--- src/rtl/uart_rx_store.sv ---
// 8N1 UART receiver with 16x oversampling. Each good byte becomes a one-clock
// RAM write strobe at an address that advances by one after every write.
module uart_rx_store #(
  parameter int CLK_FREQ = 50_000_000,
  parameter int BAUD     = 9600
) (
  input  logic       clk,
  input  logic       rst,
  input  logic       rx,
  output logic [7:0] wr_data,
  output logic [7:0] addr,
  output logic       wr_en,
  output logic       frame_err,
  output logic       busy,
  output logic [2:0] state_dbg
);

  localparam int DIV = CLK_FREQ / (16 * BAUD);
  localparam int TW  = (DIV > 1) ? $clog2(DIV) : 1;
  localparam logic [TW-1:0] DIV_M1 = TW'(DIV - 1);

  typedef enum logic [2:0] {
    S_IDLE  = 3'd0,
    S_START = 3'd1,
    S_DATA  = 3'd2,
    S_STOP  = 3'd3,
    S_BREAK = 3'd4
  } state_t;

  state_t        state;
  logic          rx_m;
  logic          rx_s;
  logic [TW-1:0] tick_cnt;
  logic          tick;
  logic [3:0]    sample_cnt;
  logic [2:0]    bit_cnt;
  logic [7:0]    shift;

  // Synchronizer resets to the idle level so reset never looks like a start bit.
  always_ff @(posedge clk or posedge rst) begin
    if (rst) begin
      rx_m <= 1'b1;
      rx_s <= 1'b1;
    end else begin
      rx_m <= rx;
      rx_s <= rx_m;
    end
  end

  // Oversampling tick; held at zero in IDLE so it restarts on each start bit.
  assign tick = (state != S_IDLE) && (tick_cnt == DIV_M1);

  always_ff @(posedge clk or posedge rst) begin
    if (rst) begin
      tick_cnt <= '0;
    end else if (state == S_IDLE || tick) begin
      tick_cnt <= '0;
    end else begin
      tick_cnt <= tick_cnt + TW'(1);
    end
  end

  always_ff @(posedge clk or posedge rst) begin
    if (rst) begin
      state      <= S_IDLE;
      sample_cnt <= 4'd0;
      bit_cnt    <= 3'd0;
      shift      <= 8'h00;
      wr_data    <= 8'h00;
      addr       <= 8'h00;
      wr_en      <= 1'b0;
      frame_err  <= 1'b0;
    end else begin
      wr_en     <= 1'b0;
      frame_err <= 1'b0;
      if (wr_en) begin
        addr <= addr + 8'd1;
      end
      case (state)
        S_IDLE: begin
          if (!rx_s) begin
            state      <= S_START;
            sample_cnt <= 4'd0;
          end
        end
        S_START: begin
          if (tick) begin
            if (sample_cnt == 4'd7) begin
              sample_cnt <= 4'd0;
              bit_cnt    <= 3'd0;
              state      <= rx_s ? S_IDLE : S_DATA;
            end else begin
              sample_cnt <= sample_cnt + 4'd1;
            end
          end
        end
        S_DATA: begin
          if (tick) begin
            if (sample_cnt == 4'd15) begin
              sample_cnt <= 4'd0;
              shift      <= {rx_s, shift[7:1]};
              if (bit_cnt == 3'd7) begin
                bit_cnt <= 3'd0;
                state   <= S_STOP;
              end else begin
                bit_cnt <= bit_cnt + 3'd1;
              end
            end else begin
              sample_cnt <= sample_cnt + 4'd1;
            end
          end
        end
        S_STOP: begin
          if (tick) begin
            if (sample_cnt == 4'd15) begin
              sample_cnt <= 4'd0;
              if (rx_s) begin
                wr_data <= shift;
                wr_en   <= 1'b1;
                state   <= S_IDLE;
              end else begin
                frame_err <= 1'b1;
                state     <= S_BREAK;
              end
            end else begin
              sample_cnt <= sample_cnt + 4'd1;
            end
          end
        end
        S_BREAK: begin
          // One error per break: stay here until the line returns to idle.
          if (rx_s) begin
            state <= S_IDLE;
          end
        end
        default: state <= S_IDLE;
      endcase
    end
  end

  assign busy      = (state != S_IDLE);
  assign state_dbg = state;

endmodule

--- config.mk ---
export PLATFORM = asap7
export DESIGN_NAME = uart_rx_store
export DESIGN_NICKNAME = d
export VERILOG_FILES = /design/src/rtl/uart_rx_store.sv
export SDC_FILE = /design/constraint.sdc
export NUM_CORES = 1
export LEC_CHECK = 0
export BUFFER_PORTS_ARGS = -buffer_cell BUFx2_ASAP7_75t_R
export CAP_MARGIN = 20
export CORE_AREA = 1 1 9.1 9.3
export CORNER = BC
export DETAILED_ROUTE_END_ITERATION = 16
export DIE_AREA = 0 0 10.1 10.3
export GPL_TIMING_DRIVEN = 0
export PLACE_DENSITY = 0.78
export SLEW_MARGIN = 30
export SYNTH_ARGS = -nofsm -noshare
export SYNTH_HDL_FRONTEND = slang
export SYNTH_SLANG_ARGS = --single-unit
--- constraint.sdc ---
# times in ps, capacitances in fF
create_clock -name clk -period 210 [get_ports clk]
set_input_delay 42 -clock clk [delete_from_list [all_inputs] [get_ports clk]]
set_output_delay 42 -clock clk [all_outputs]
set_load 1 [all_outputs]
==> flow_metrics.py, run 1 <==
metrics = {
    "outcome": {
        "status": "finished clean",
    },
    "drt": {
        "dr.pass1.iters": 3,
        "wl_per_cell_um": 1.47,
        "route.detailed.drc": 0,
        "drt-initial-drc-count": 19,
        "num_vias": 2371,
        "ant_nets": 0,
        "wl_um": 574,
        "via_per_inst": 6.08,
    },
    "global_routing": {
        "grt_use_total": 0.0694,
        "grt-ovfl-total": 0,
        "grt_pass1_wl_um": 947,
        "grt_max_degree": 48,
        "grt_pass1_vias": 2142,
    },
    "job": {
        "cap_violations": 0,
    },
    "timing": {
        "setup_tns_ps": 0,
        "skew_ps": 4.41,
        "tightest_slew_ps": 152,
        "setup_violations": 0,
        "fmax_mhz": 4870,
        "period_minus_slack_ps": 205,
        "rsz0062_at_grt": "false",
        "relSlewSlack": 0.526,
        "whs_ps": 7.28,
        "final_hold_viol_count": 0,
        "min_period_over_period": 0.977,
        "drv_slew": 0,
    },
    "power": {
        "p_leak_nw": 23.4,
        "ir_worst_vdd_mv": 3.60,
        "finalPower_mw": 0.370,
        "powerDensity_mw_per_mm2": 8460,
    },
    "layout": {
        "antenna_cells": 0,
        "nets": 332,
        "layout_common_cells": "47 x DFFASRHQNx1, 47 x TIEHIx1, 40 x INVx1",
        "nFillCells": 353,
        "register_area_um2": 17.8,
        "multiInputGateArea_um2": 16.1,
        "drive_gt1_frac": 0.318,
        "syn_to_final_growth_pct": 18.5,
    },
    "placed_design": {
        "place.gp.congestion": 0.534,
        "port_buffers": 24,
        "dp_hpwl_um": 426,
    },
    "setup_path": {
        "reg2regPathDepth": 6,
        "cp_slowest_cell": "DFFASRHQNx1",
        "cp-endpoint": "wr_data[6]$_DFFE_PP0P_",
        "cpPeakStageDelay_ps": 62,
        "endpoint_kind": "flip-flop",
        "crit-reg2reg-launch": "tick_cnt[5]$_DFF_PP0_",
        "rr_endpoint": "wr_data[6]$_DFFE_PP0P_",
        "r2r_slack_ps": 5,
        "worstPathCellList": "INVx1 > OR5x1 > OR3x1 > BUFx6f > NOR2x2 > OA21x2",
        "arrival_ps": 234,
        "start_kind": "flip-flop",
        "cp_max_fo": 10,
        "startpoint": "tick_cnt[5]$_DFF_PP0_",
        "worstPathRequired_ps": 239,
        "critPathKind": "flip-flop to flip-flop",
    },
    "clock_network": {
        "cts.reportedPaths.clkPinSlew_ps": 33,
        "cts_tree": "built",
        "clock_path_buffers": 2,
        "clk_latency_ps": 42,
        "cts_buffers": 5,
        "h-tree-depth": 2,
        "cts.sinks": 47,
        "cts-root-buf": "BUFx2",
    },
    "min_path": {
        "min_from": "rx",
        "worst_hold_path_type": "input pin to flip-flop",
    },
    "floorplan": {
        "die_height_um": 10.3,
        "io_pins": 25,
        "rows": 30,
        "initial_utilization": 0.566,
        "die-area_um2": 104,
        "core_um2": 65.2,
        "die_x_um": 10.1,
    },
    "synthesis": {
        "ys_ff_latch": 47,
        "syn_area_um2": 36.9,
        "ys_warn_count": 1,
        "synthCells": 245,
        "ys_seq_area_frac": 0.483,
        "synth.distinct_cells": 38,
        "synth.avg_cell_area_um2": 0.151,
        "synth_top_flop_cell": "DFFASRHQNx1",
        "synthArstFlopShare": 1.00,
    },
}
[what timing repair did]
item                                    4_1_cts  5_1_grt
gates resized for setup                       0        1
setup buffers                                 0        6
endpoints found under the hold margin         1        0
endpoints found under the setup margin        0       15
hold buffers                                  1        0
[metal layers]
metal | wire length [um] | up-vias | GRT usage
M6 | 0 | 0 | 0
M2 | 209 | 1304 | 0.160
M1 | - | 925 | -
M4 | 45 | 21 | 0.0207
M7 | 0 | - | 0
M5 | 14 | 0 | 0.0195
M3 | 304 | 121 | 0.140
[through the flow]
stage / util / cells / worst slack, ps / instance area (um2)
after CTS: 0.662 / 384 / 0.422 / 43.1
after floorplan: - / 291 / 14.0 / 38.9
after global placement: 0.651 / 375 / -0.162 / 42.4
after detailed placement: 0.651 / 375 / 4.96 / 42.4
final: 0.671 / 390 / 4.81 / 43.7
after global routing: 0.671 / 390 / 0.629 / 43.7
[area by class of cell]
cell class,count,share of cell area
tap,60,0.0400
timing repair buffer,31,0.0550
tie,47,0.0470
buffer,8,0.0233
inverter,44,0.0457
multi-input combinational,145,0.367
sequential,47,0.407
clock buffer,6,0.0100
clock inverter,2,0.00433
[worst max-delay path: cells and delay by family (launching register included)]
kind	cells	cell delay, ps
compound gates	1	20
buf+inv	2	26
flops	1	62
simple gates	3	81
[power breakdown]
group / internal [mW] / switching, mW
Sequential: 0.191 / 0.000205
Clock: 0.0464 / 0.114
Combinational: 0.00165 / 0.0163
Total: 0.239 / 0.131
[Yosys cell counts (2+ instances only)]
| cell type | instances | area, um2 |
|---|---|---|
| AND2x2 | 14 | 1.22 |
| AND3x1 | 12 | 1.05 |
| AND4x1 | 4 | 0.408 |
| AO21x1 | 6 | 0.525 |
| AOI21x1 | 2 | 0.233 |
| AOI22x1 | 3 | 0.437 |
| BUFx2 | 3 | 0.219 |
| BUFx6f | 3 | 0.437 |
| DFFASRHQNx1 | 47 | 17.8 |
| INVx1 | 41 | 1.79 |
| INVx2 | 2 | 0.117 |
| NAND2x1 | 16 | 1.40 |
| NAND3x1 | 2 | 0.321 |
| NAND3x2 | 2 | 0.583 |
| NOR2x1 | 4 | 0.350 |
| OA211x2 | 2 | 0.233 |
| OA21x2 | 17 | 1.74 |
| OA31x2 | 3 | 0.656 |
| OAI21x1 | 7 | 0.816 |
| OR2x2 | 3 | 0.262 |
| OR3x1 | 22 | 1.92 |
| OR4x1 | 7 | 0.714 |
| XNOR2x2 | 6 | 0.962 |
| XOR2x2 | 3 | 0.481 |
[worst min-delay path by stage]
stage / end / slack [ps] / depth (start not counted)
after floorplan: rx_s$_DFF_PP1_ / 31 / 1
after global placement: rx_s$_DFF_PP1_ / 31 / 1
after detailed placement: rx_s$_DFF_PP1_ / 32 / 1
after CTS: rx_m$_DFF_PP1_ / 6 / 2
after global routing: rx_m$_DFF_PP1_ / 4 / 2
final: rx_m$_DFF_PP1_ / 7 / 2
[flip-flops by register name, indices dropped and copies added, names as in the netlist]
| register | cells |
|---|---|
| sample_cnt | 4 |
| tick_cnt | 9 |
| state_dbg | 3 |
| wr_en | 1 |
| bit_cnt | 3 |
| shift | 8 |
| wr_data | 8 |
| rx_s | 1 |
| addr | 8 |
| frame_err | 1 |
| rx_m | 1 |
[cells by family (layout without fill, tap and decap cells)]
kind of cell	count (synthesis)	count (layout)	synth area share
flip-flops	47	47	0.483
AO/OA/AOI/OAI	43	43	0.140
AND/OR/NAND/NOR	92	92	0.251
other	1	47	0.00119
XOR/XNOR	10	10	0.0439
buffers and inverters	52	91	0.0810
No activity file was read; power rests on OpenSTA's default activity.
==> run 2: changes to the inputs <==
--- a/config.mk
+++ b/config.mk
@@ -7,12 +7,14 @@
 export LEC_CHECK = 0
 export BUFFER_PORTS_ARGS = -buffer_cell BUFx2_ASAP7_75t_R
 export CAP_MARGIN = 20
-export CORE_AREA = 1 1 9.1 9.3
+export CELL_PAD_IN_SITES_DETAIL_PLACEMENT = 1
+export CELL_PAD_IN_SITES_GLOBAL_PLACEMENT = 1
+export CORE_AREA = 1 1 9.8 10
 export CORNER = BC
 export DETAILED_ROUTE_END_ITERATION = 16
-export DIE_AREA = 0 0 10.1 10.3
+export DIE_AREA = 0 0 10.8 11
 export GPL_TIMING_DRIVEN = 0
-export PLACE_DENSITY = 0.78
+export PLACE_DENSITY_LB_ADDON = 0.1
 export SLEW_MARGIN = 30
 export SYNTH_ARGS = -nofsm -noshare
 export SYNTH_HDL_FRONTEND = slang
==> flow_metrics.py, run 2 (same netlist as run 1, synthesis figures left out) <==
metrics = {
    "global_routing": {
        "grt_pass1_vias": 2371,
        "grt_pass1_wl_um": 1090,
        "grt_use_total": 0.0708,
        "grt-ovfl-total": 0,
        "grt_max_degree": 48,
    },
    "floorplan": {
        "initial_utilization": 0.473,
        "io_pins": 25,
        "core_um2": 77.9,
        "die-area_um2": 119,
        "die_x_um": 10.8,
        "die_height_um": 11,
        "rows": 33,
    },
    "placed_design": {
        "dp_hpwl_um": 485,
        "port_buffers": 24,
        "postPlaceCellArea_um2": 42.6,
        "pre_cts_ws_ps": 3.88,
        "dp.cells": 381,
        "place.gp.congestion": 0.547,
    },
    "timing": {
        "fmax_mhz": 4890,
        "tightest_slew_ps": 158,
        "final_hold_viol_count": 0,
        "skew_ps": 4.64,
        "rsz0062_at_grt": "false",
        "min_period_over_period": 0.973,
        "drv_slew": 0,
        "setup_violations": 0,
        "final.setup.worst_slack_ps": 5.70,
        "relSlewSlack": 0.506,
        "period_minus_slack_ps": 204,
        "whs_ps": 7.69,
    },
    "drt": {
        "route.detailed.drc": 0,
        "ant_nets": 0,
        "via_per_inst": 6.01,
        "num_vias": 2409,
        "wl_per_cell_um": 1.63,
        "dr.pass1.iters": 3,
        "wl_um": 655,
        "drt-initial-drc-count": 53,
    },
    "clock_network": {
        "clock_path_buffers": 2,
        "cts.sinks": 47,
        "cts_tree": "built",
        "cts-root-buf": "BUFx2",
        "cts_buffers": 5,
        "h-tree-depth": 2,
        "cts_resized": 0,
        "cts.reportedPaths.clkPinSlew_ps": 33,
        "clk_latency_ps": 43,
    },
    "layout": {
        "finalNonFillerCells": 401,
        "final_area_um2": 44.4,
        "top_register": "tick_cnt",
        "drive_gt1_frac": 0.328,
        "nets": 337,
        "syn_to_final_growth_pct": 20.2,
        "antenna_cells": 0,
        "layout_common_cells": "47 x DFFASRHQNx1, 47 x TIEHIx1, 40 x INVx1",
        "largest_reg_flops": 9,
    },
    "setup_path": {
        "critPathKind": "flip-flop to output port",
        "worstPathRequired_ps": 168,
        "cp_max_fo": 10,
        "endpoint_kind": "output port",
        "cp_num_buf_inv": 4,
        "start_kind": "flip-flop",
        "crit_family": "buffers and inverters",
        "cpPeakStageDelay_ps": 59,
        "arrival_ps": 162,
        "cp_slowest_cell": "DFFASRHQNx1",
        "worstPathCellList": "BUFx3 > BUFx6f > INVx3 > BUFx2",
    },
    "power": {
        "ir_worst_vdd_mv": 2.92,
        "powerDensity_mw_per_mm2": 8740,
        "p_leak_nw": 24.1,
    },
    "outcome": {
        "status": "finished clean",
    },
    "job": {
        "cap_violations": 0,
    },
    "min_path": {
        "worst_hold_path_type": "input pin to flip-flop",
    },
}
-- run 2: changes by cell type in the layout (fill, tap and decap cells not counted), sizes merged --
cell,previous run,this run
BUF,45,50
-- run 2: where the power goes --
group | total, mW | leakage [nW] | switching [mW] | internal [mW]
Sequential | 0.192 | 4.80 | 0.000186 | 0.191
Clock | 0.178 | 0.516 | 0.116 | 0.0619
Combinational | 0.0182 | 18.8 | 0.0165 | 0.00165
-- run 2: metrics by stage --
step            util  setup TNS [ps]  power (mW)
2_1_floorplan      -               0       0.213
3_3_place_gp   0.546           -7.00       0.215
3_5_place_dp   0.547               0       0.216
4_1_cts        0.558               0       0.391
5_1_grt        0.569               0       0.402
6_report       0.569               0       0.388
-- run 2: worst paths after layout --
check / startpoint / endpoint / slack, ps / cells after the start
setup / recovery: state_dbg[0]$_DFFE_PP0P_ / state_dbg[0] / 6 / 4
hold / removal: rx / rx_m$_DFF_PP1_ / 8 / 2
setup reg to reg: state_dbg[0]$_DFFE_PP0P_ / shift[7]$_DFFE_PP0P_ / 7 / 6
hold reg to reg: rx_m$_DFF_PP1_ / rx_s$_DFF_PP1_ / 27 / 1
max in group asynchronous: rst / rx_m$_DFF_PP1_ / 113 / 2
min in group asynchronous: rst / addr[4]$_DFFE_PP0P_ / 28 / 2
-- run 2: cell type report --
type | count | area, um2
plain buffers | 8 | 1.01
clock buffers | 6 | 0.539
clock inverters | 2 | 0.190
fillers | 582 | 33.6
inverters | 44 | 2.00
multi-input cells | 145 | 16.1
flip-flops and latches | 47 | 17.8
well taps | 66 | 1.92
tie cells | 47 | 2.06
repair buffers | 36 | 2.78
-- run 2: per-layer routing --
| layer | vias to the layer above | global-route usage | routed length [um] |
|---|---|---|---|
| M6 | 0 | 0 | 0 |
| M1 | 934 | - | - |
| M2 | 1388 | 0.159 | 256 |
| M5 | 0 | 0.0189 | 15 |
| M7 | - | 0 | 0 |
| M4 | 20 | 0.0175 | 28 |
| M3 | 67 | 0.149 | 354 |
-- run 2: repair_timing --
action | 4_1_cts | 5_1_grt
hold endpoints to repair | 1 | 0
hold buffers | 1 | 0
setup buffers | 1 | 10
pin swaps | 1 | 2
setup endpoints to repair | 8 | 14
cloned | 0 | 0
==> run 3: changes to the inputs <==
--- a/config.mk
+++ b/config.mk
@@ -9,10 +9,10 @@
 export CAP_MARGIN = 20
 export CELL_PAD_IN_SITES_DETAIL_PLACEMENT = 1
 export CELL_PAD_IN_SITES_GLOBAL_PLACEMENT = 1
-export CORE_AREA = 1 1 9.8 10
+export CORE_AREA = 2.5 2.5 11.3 11.5
 export CORNER = BC
 export DETAILED_ROUTE_END_ITERATION = 16
-export DIE_AREA = 0 0 10.8 11
+export DIE_AREA = 0 0 13.8 14
 export GPL_TIMING_DRIVEN = 0
 export PLACE_DENSITY_LB_ADDON = 0.1
 export SLEW_MARGIN = 30
==> constraint.sdc (replaced) <==
# times in ps, capacitances in fF
create_clock -name clk -period 230 [get_ports clk]
set_input_delay 46 -clock clk [delete_from_list [all_inputs] [get_ports clk]]
set_output_delay 46 -clock clk [all_outputs]
set_load 2 [all_outputs]
==> flow_metrics.py, run 3 (same netlist as run 1, synthesis figures left out) <==
metrics = {
    "power": {
        "ir_worst_vdd_mv": 2.25,
        "p_leak_nw": 22.7,
        "powerDensity_mw_per_mm2": 7980,
    },
    "drt": {
        "dr.pass1.iters": 3,
        "num_vias": 2330,
        "ant_nets": 0,
        "top_layer_used": "M5",
        "m3_wirelength_um": 332,
        "route.detailed.drc": 0,
        "wl_per_cell_um": 1.72,
        "m4_length_um": 41,
        "wl_m2_um": 280,
        "wl_um": 669,
        "drt-initial-drc-count": 50,
        "via_per_inst": 6.01,
    },
    "global_routing": {
        "grt_max_degree": 48,
        "grt_pass1_wl_um": 1130,
        "grt-ovfl-total": 0,
        "grt_use_total": 0.0437,
        "grt_pass1_vias": 2301,
    },
    "placed_design": {
        "place.gp.congestion": 0.543,
        "port_buffers": 24,
        "dp_hpwl_um": 502,
    },
    "layout": {
        "nFillCells": 563,
        "largest_reg_flops": 9,
        "antenna_cells": 0,
        "syn_to_final_growth_pct": 17.2,
        "nets": 326,
        "multiInputGateArea_um2": 16.1,
        "top_register": "tick_cnt",
        "layout_common_cells": "47 x DFFASRHQNx1, 47 x TIEHIx1, 40 x INVx1",
        "drive_gt1_frac": 0.306,
        "register_area_um2": 17.8,
        "final_util": 0.572,
    },
    "clock_network": {
        "cts.reportedPaths.clkPinSlew_ps": 35,
        "clock_path_buffers": 2,
        "cts_resized": 0,
        "cts_tree": "built",
        "cts-root-buf": "BUFx2",
        "hold_buffers": 1,
        "clk_latency_ps": 43,
        "cts.sinks": 47,
        "h-tree-depth": 2,
        "cts_setup_buffers": 0,
        "cts_buffers": 5,
    },
    "setup_path": {
        "endpoint_kind": "flip-flop",
        "worstPathRequired_ps": 260,
        "cp_max_fo": 10,
        "start_kind": "flip-flop",
        "arrival_ps": 245,
        "critPathKind": "flip-flop to flip-flop",
    },
    "job": {
        "cap_violations": 0,
    },
    "floorplan": {
        "core_um2": 75.6,
        "initial_utilization": 0.488,
        "io_pins": 25,
        "die_x_um": 13.8,
        "die-area_um2": 193,
        "die_height_um": 14,
        "rows": 32,
    },
    "timing": {
        "final_hold_viol_count": 0,
        "fmax_mhz": 4660,
        "min_period_over_period": 0.933,
        "rsz0062_at_grt": "false",
        "drv_slew": 0,
        "relSlewSlack": 0.520,
        "period_minus_slack_ps": 215,
        "setup_tns_ps": 0,
        "setup_violations": 0,
        "tightest_slew_ps": 154,
        "skew_ps": 4.38,
    },
    "outcome": {
        "status": "finished clean",
    },
    "min_path": {
        "worst_hold_path_type": "input pin to flip-flop",
    },
}
-- run 3: worst max-delay path, cell delays in order (launching register included) --
cell and delay, ps:
DFFASRHQNx1 67, NAND3x2 30, AND3x4 27, AND4x1 24, BUFx6f 18, BUFx12f 15
OA21x2 16
-- run 3: cell type report --
| type | instances | share of cell area |
|---|---|---|
| Tap cell | 64 | 0.0431 |
| Inverter | 44 | 0.0462 |
| Clock buffer | 5 | 0.00843 |
| Buffer | 8 | 0.0233 |
| Timing Repair Buffer | 25 | 0.0421 |
| Sequential cell | 47 | 0.412 |
| Multi-Input combinational cell | 145 | 0.371 |
| Clock inverter | 3 | 0.00640 |
| Tie cell | 47 | 0.0475 |
-- run 3: final timing paths --
kind / startpoint / end / slack [ps] / cells after the start
max in group asynchronous: rst / rx_m$_DFF_PP1_ / 133 / 2
max: state_dbg[0]$_DFFE_PP0P_ / shift[1]$_DFFE_PP0P_ / 15 / 6
min in group asynchronous: rst / addr[7]$_DFFE_PP0P_ / 32 / 2
min: rx / rx_m$_DFF_PP1_ / 10 / 2
min reg2reg: rx_m$_DFF_PP1_ / rx_s$_DFF_PP1_ / 33 / 1
max reg2reg: state_dbg[0]$_DFFE_PP0P_ / shift[1]$_DFFE_PP0P_ / 15 / 6
-- run 3: metal layers --
| layer | up-vias | track usage |
|---|---|---|
| M4 | 21 | 0.0127 |
| M7 | - | 0 |
| M6 | 0 | 0 |
| M1 | 913 | - |
| M5 | 0 | 0.0108 |
| M3 | 82 | 0.0892 |
| M2 | 1314 | 0.0988 |
-- run 3: stage by stage --
stage                     hold slack, ps  worst slack, ps  instances  power (mW)  area [um2]
after floorplan                     30.8             32.0        291       0.195        38.9
after global placement              31.1             11.3        379       0.197        42.5
after detailed placement            32.9             23.3        379       0.197        42.5
after CTS                           9.27             17.3        388       0.347        43.3
after global routing                8.01             9.04        388       0.355        43.3
final                               10.2             15.5        388       0.345        43.3
-- run 3: power breakdown --
part / total [mW] / switching, mW / internal (mW)
Sequential: 0.175 / 0.000197 / 0.175
Combinational: 0.0166 / 0.0150 / 0.00150
Clock: 0.154 / 0.113 / 0.0408
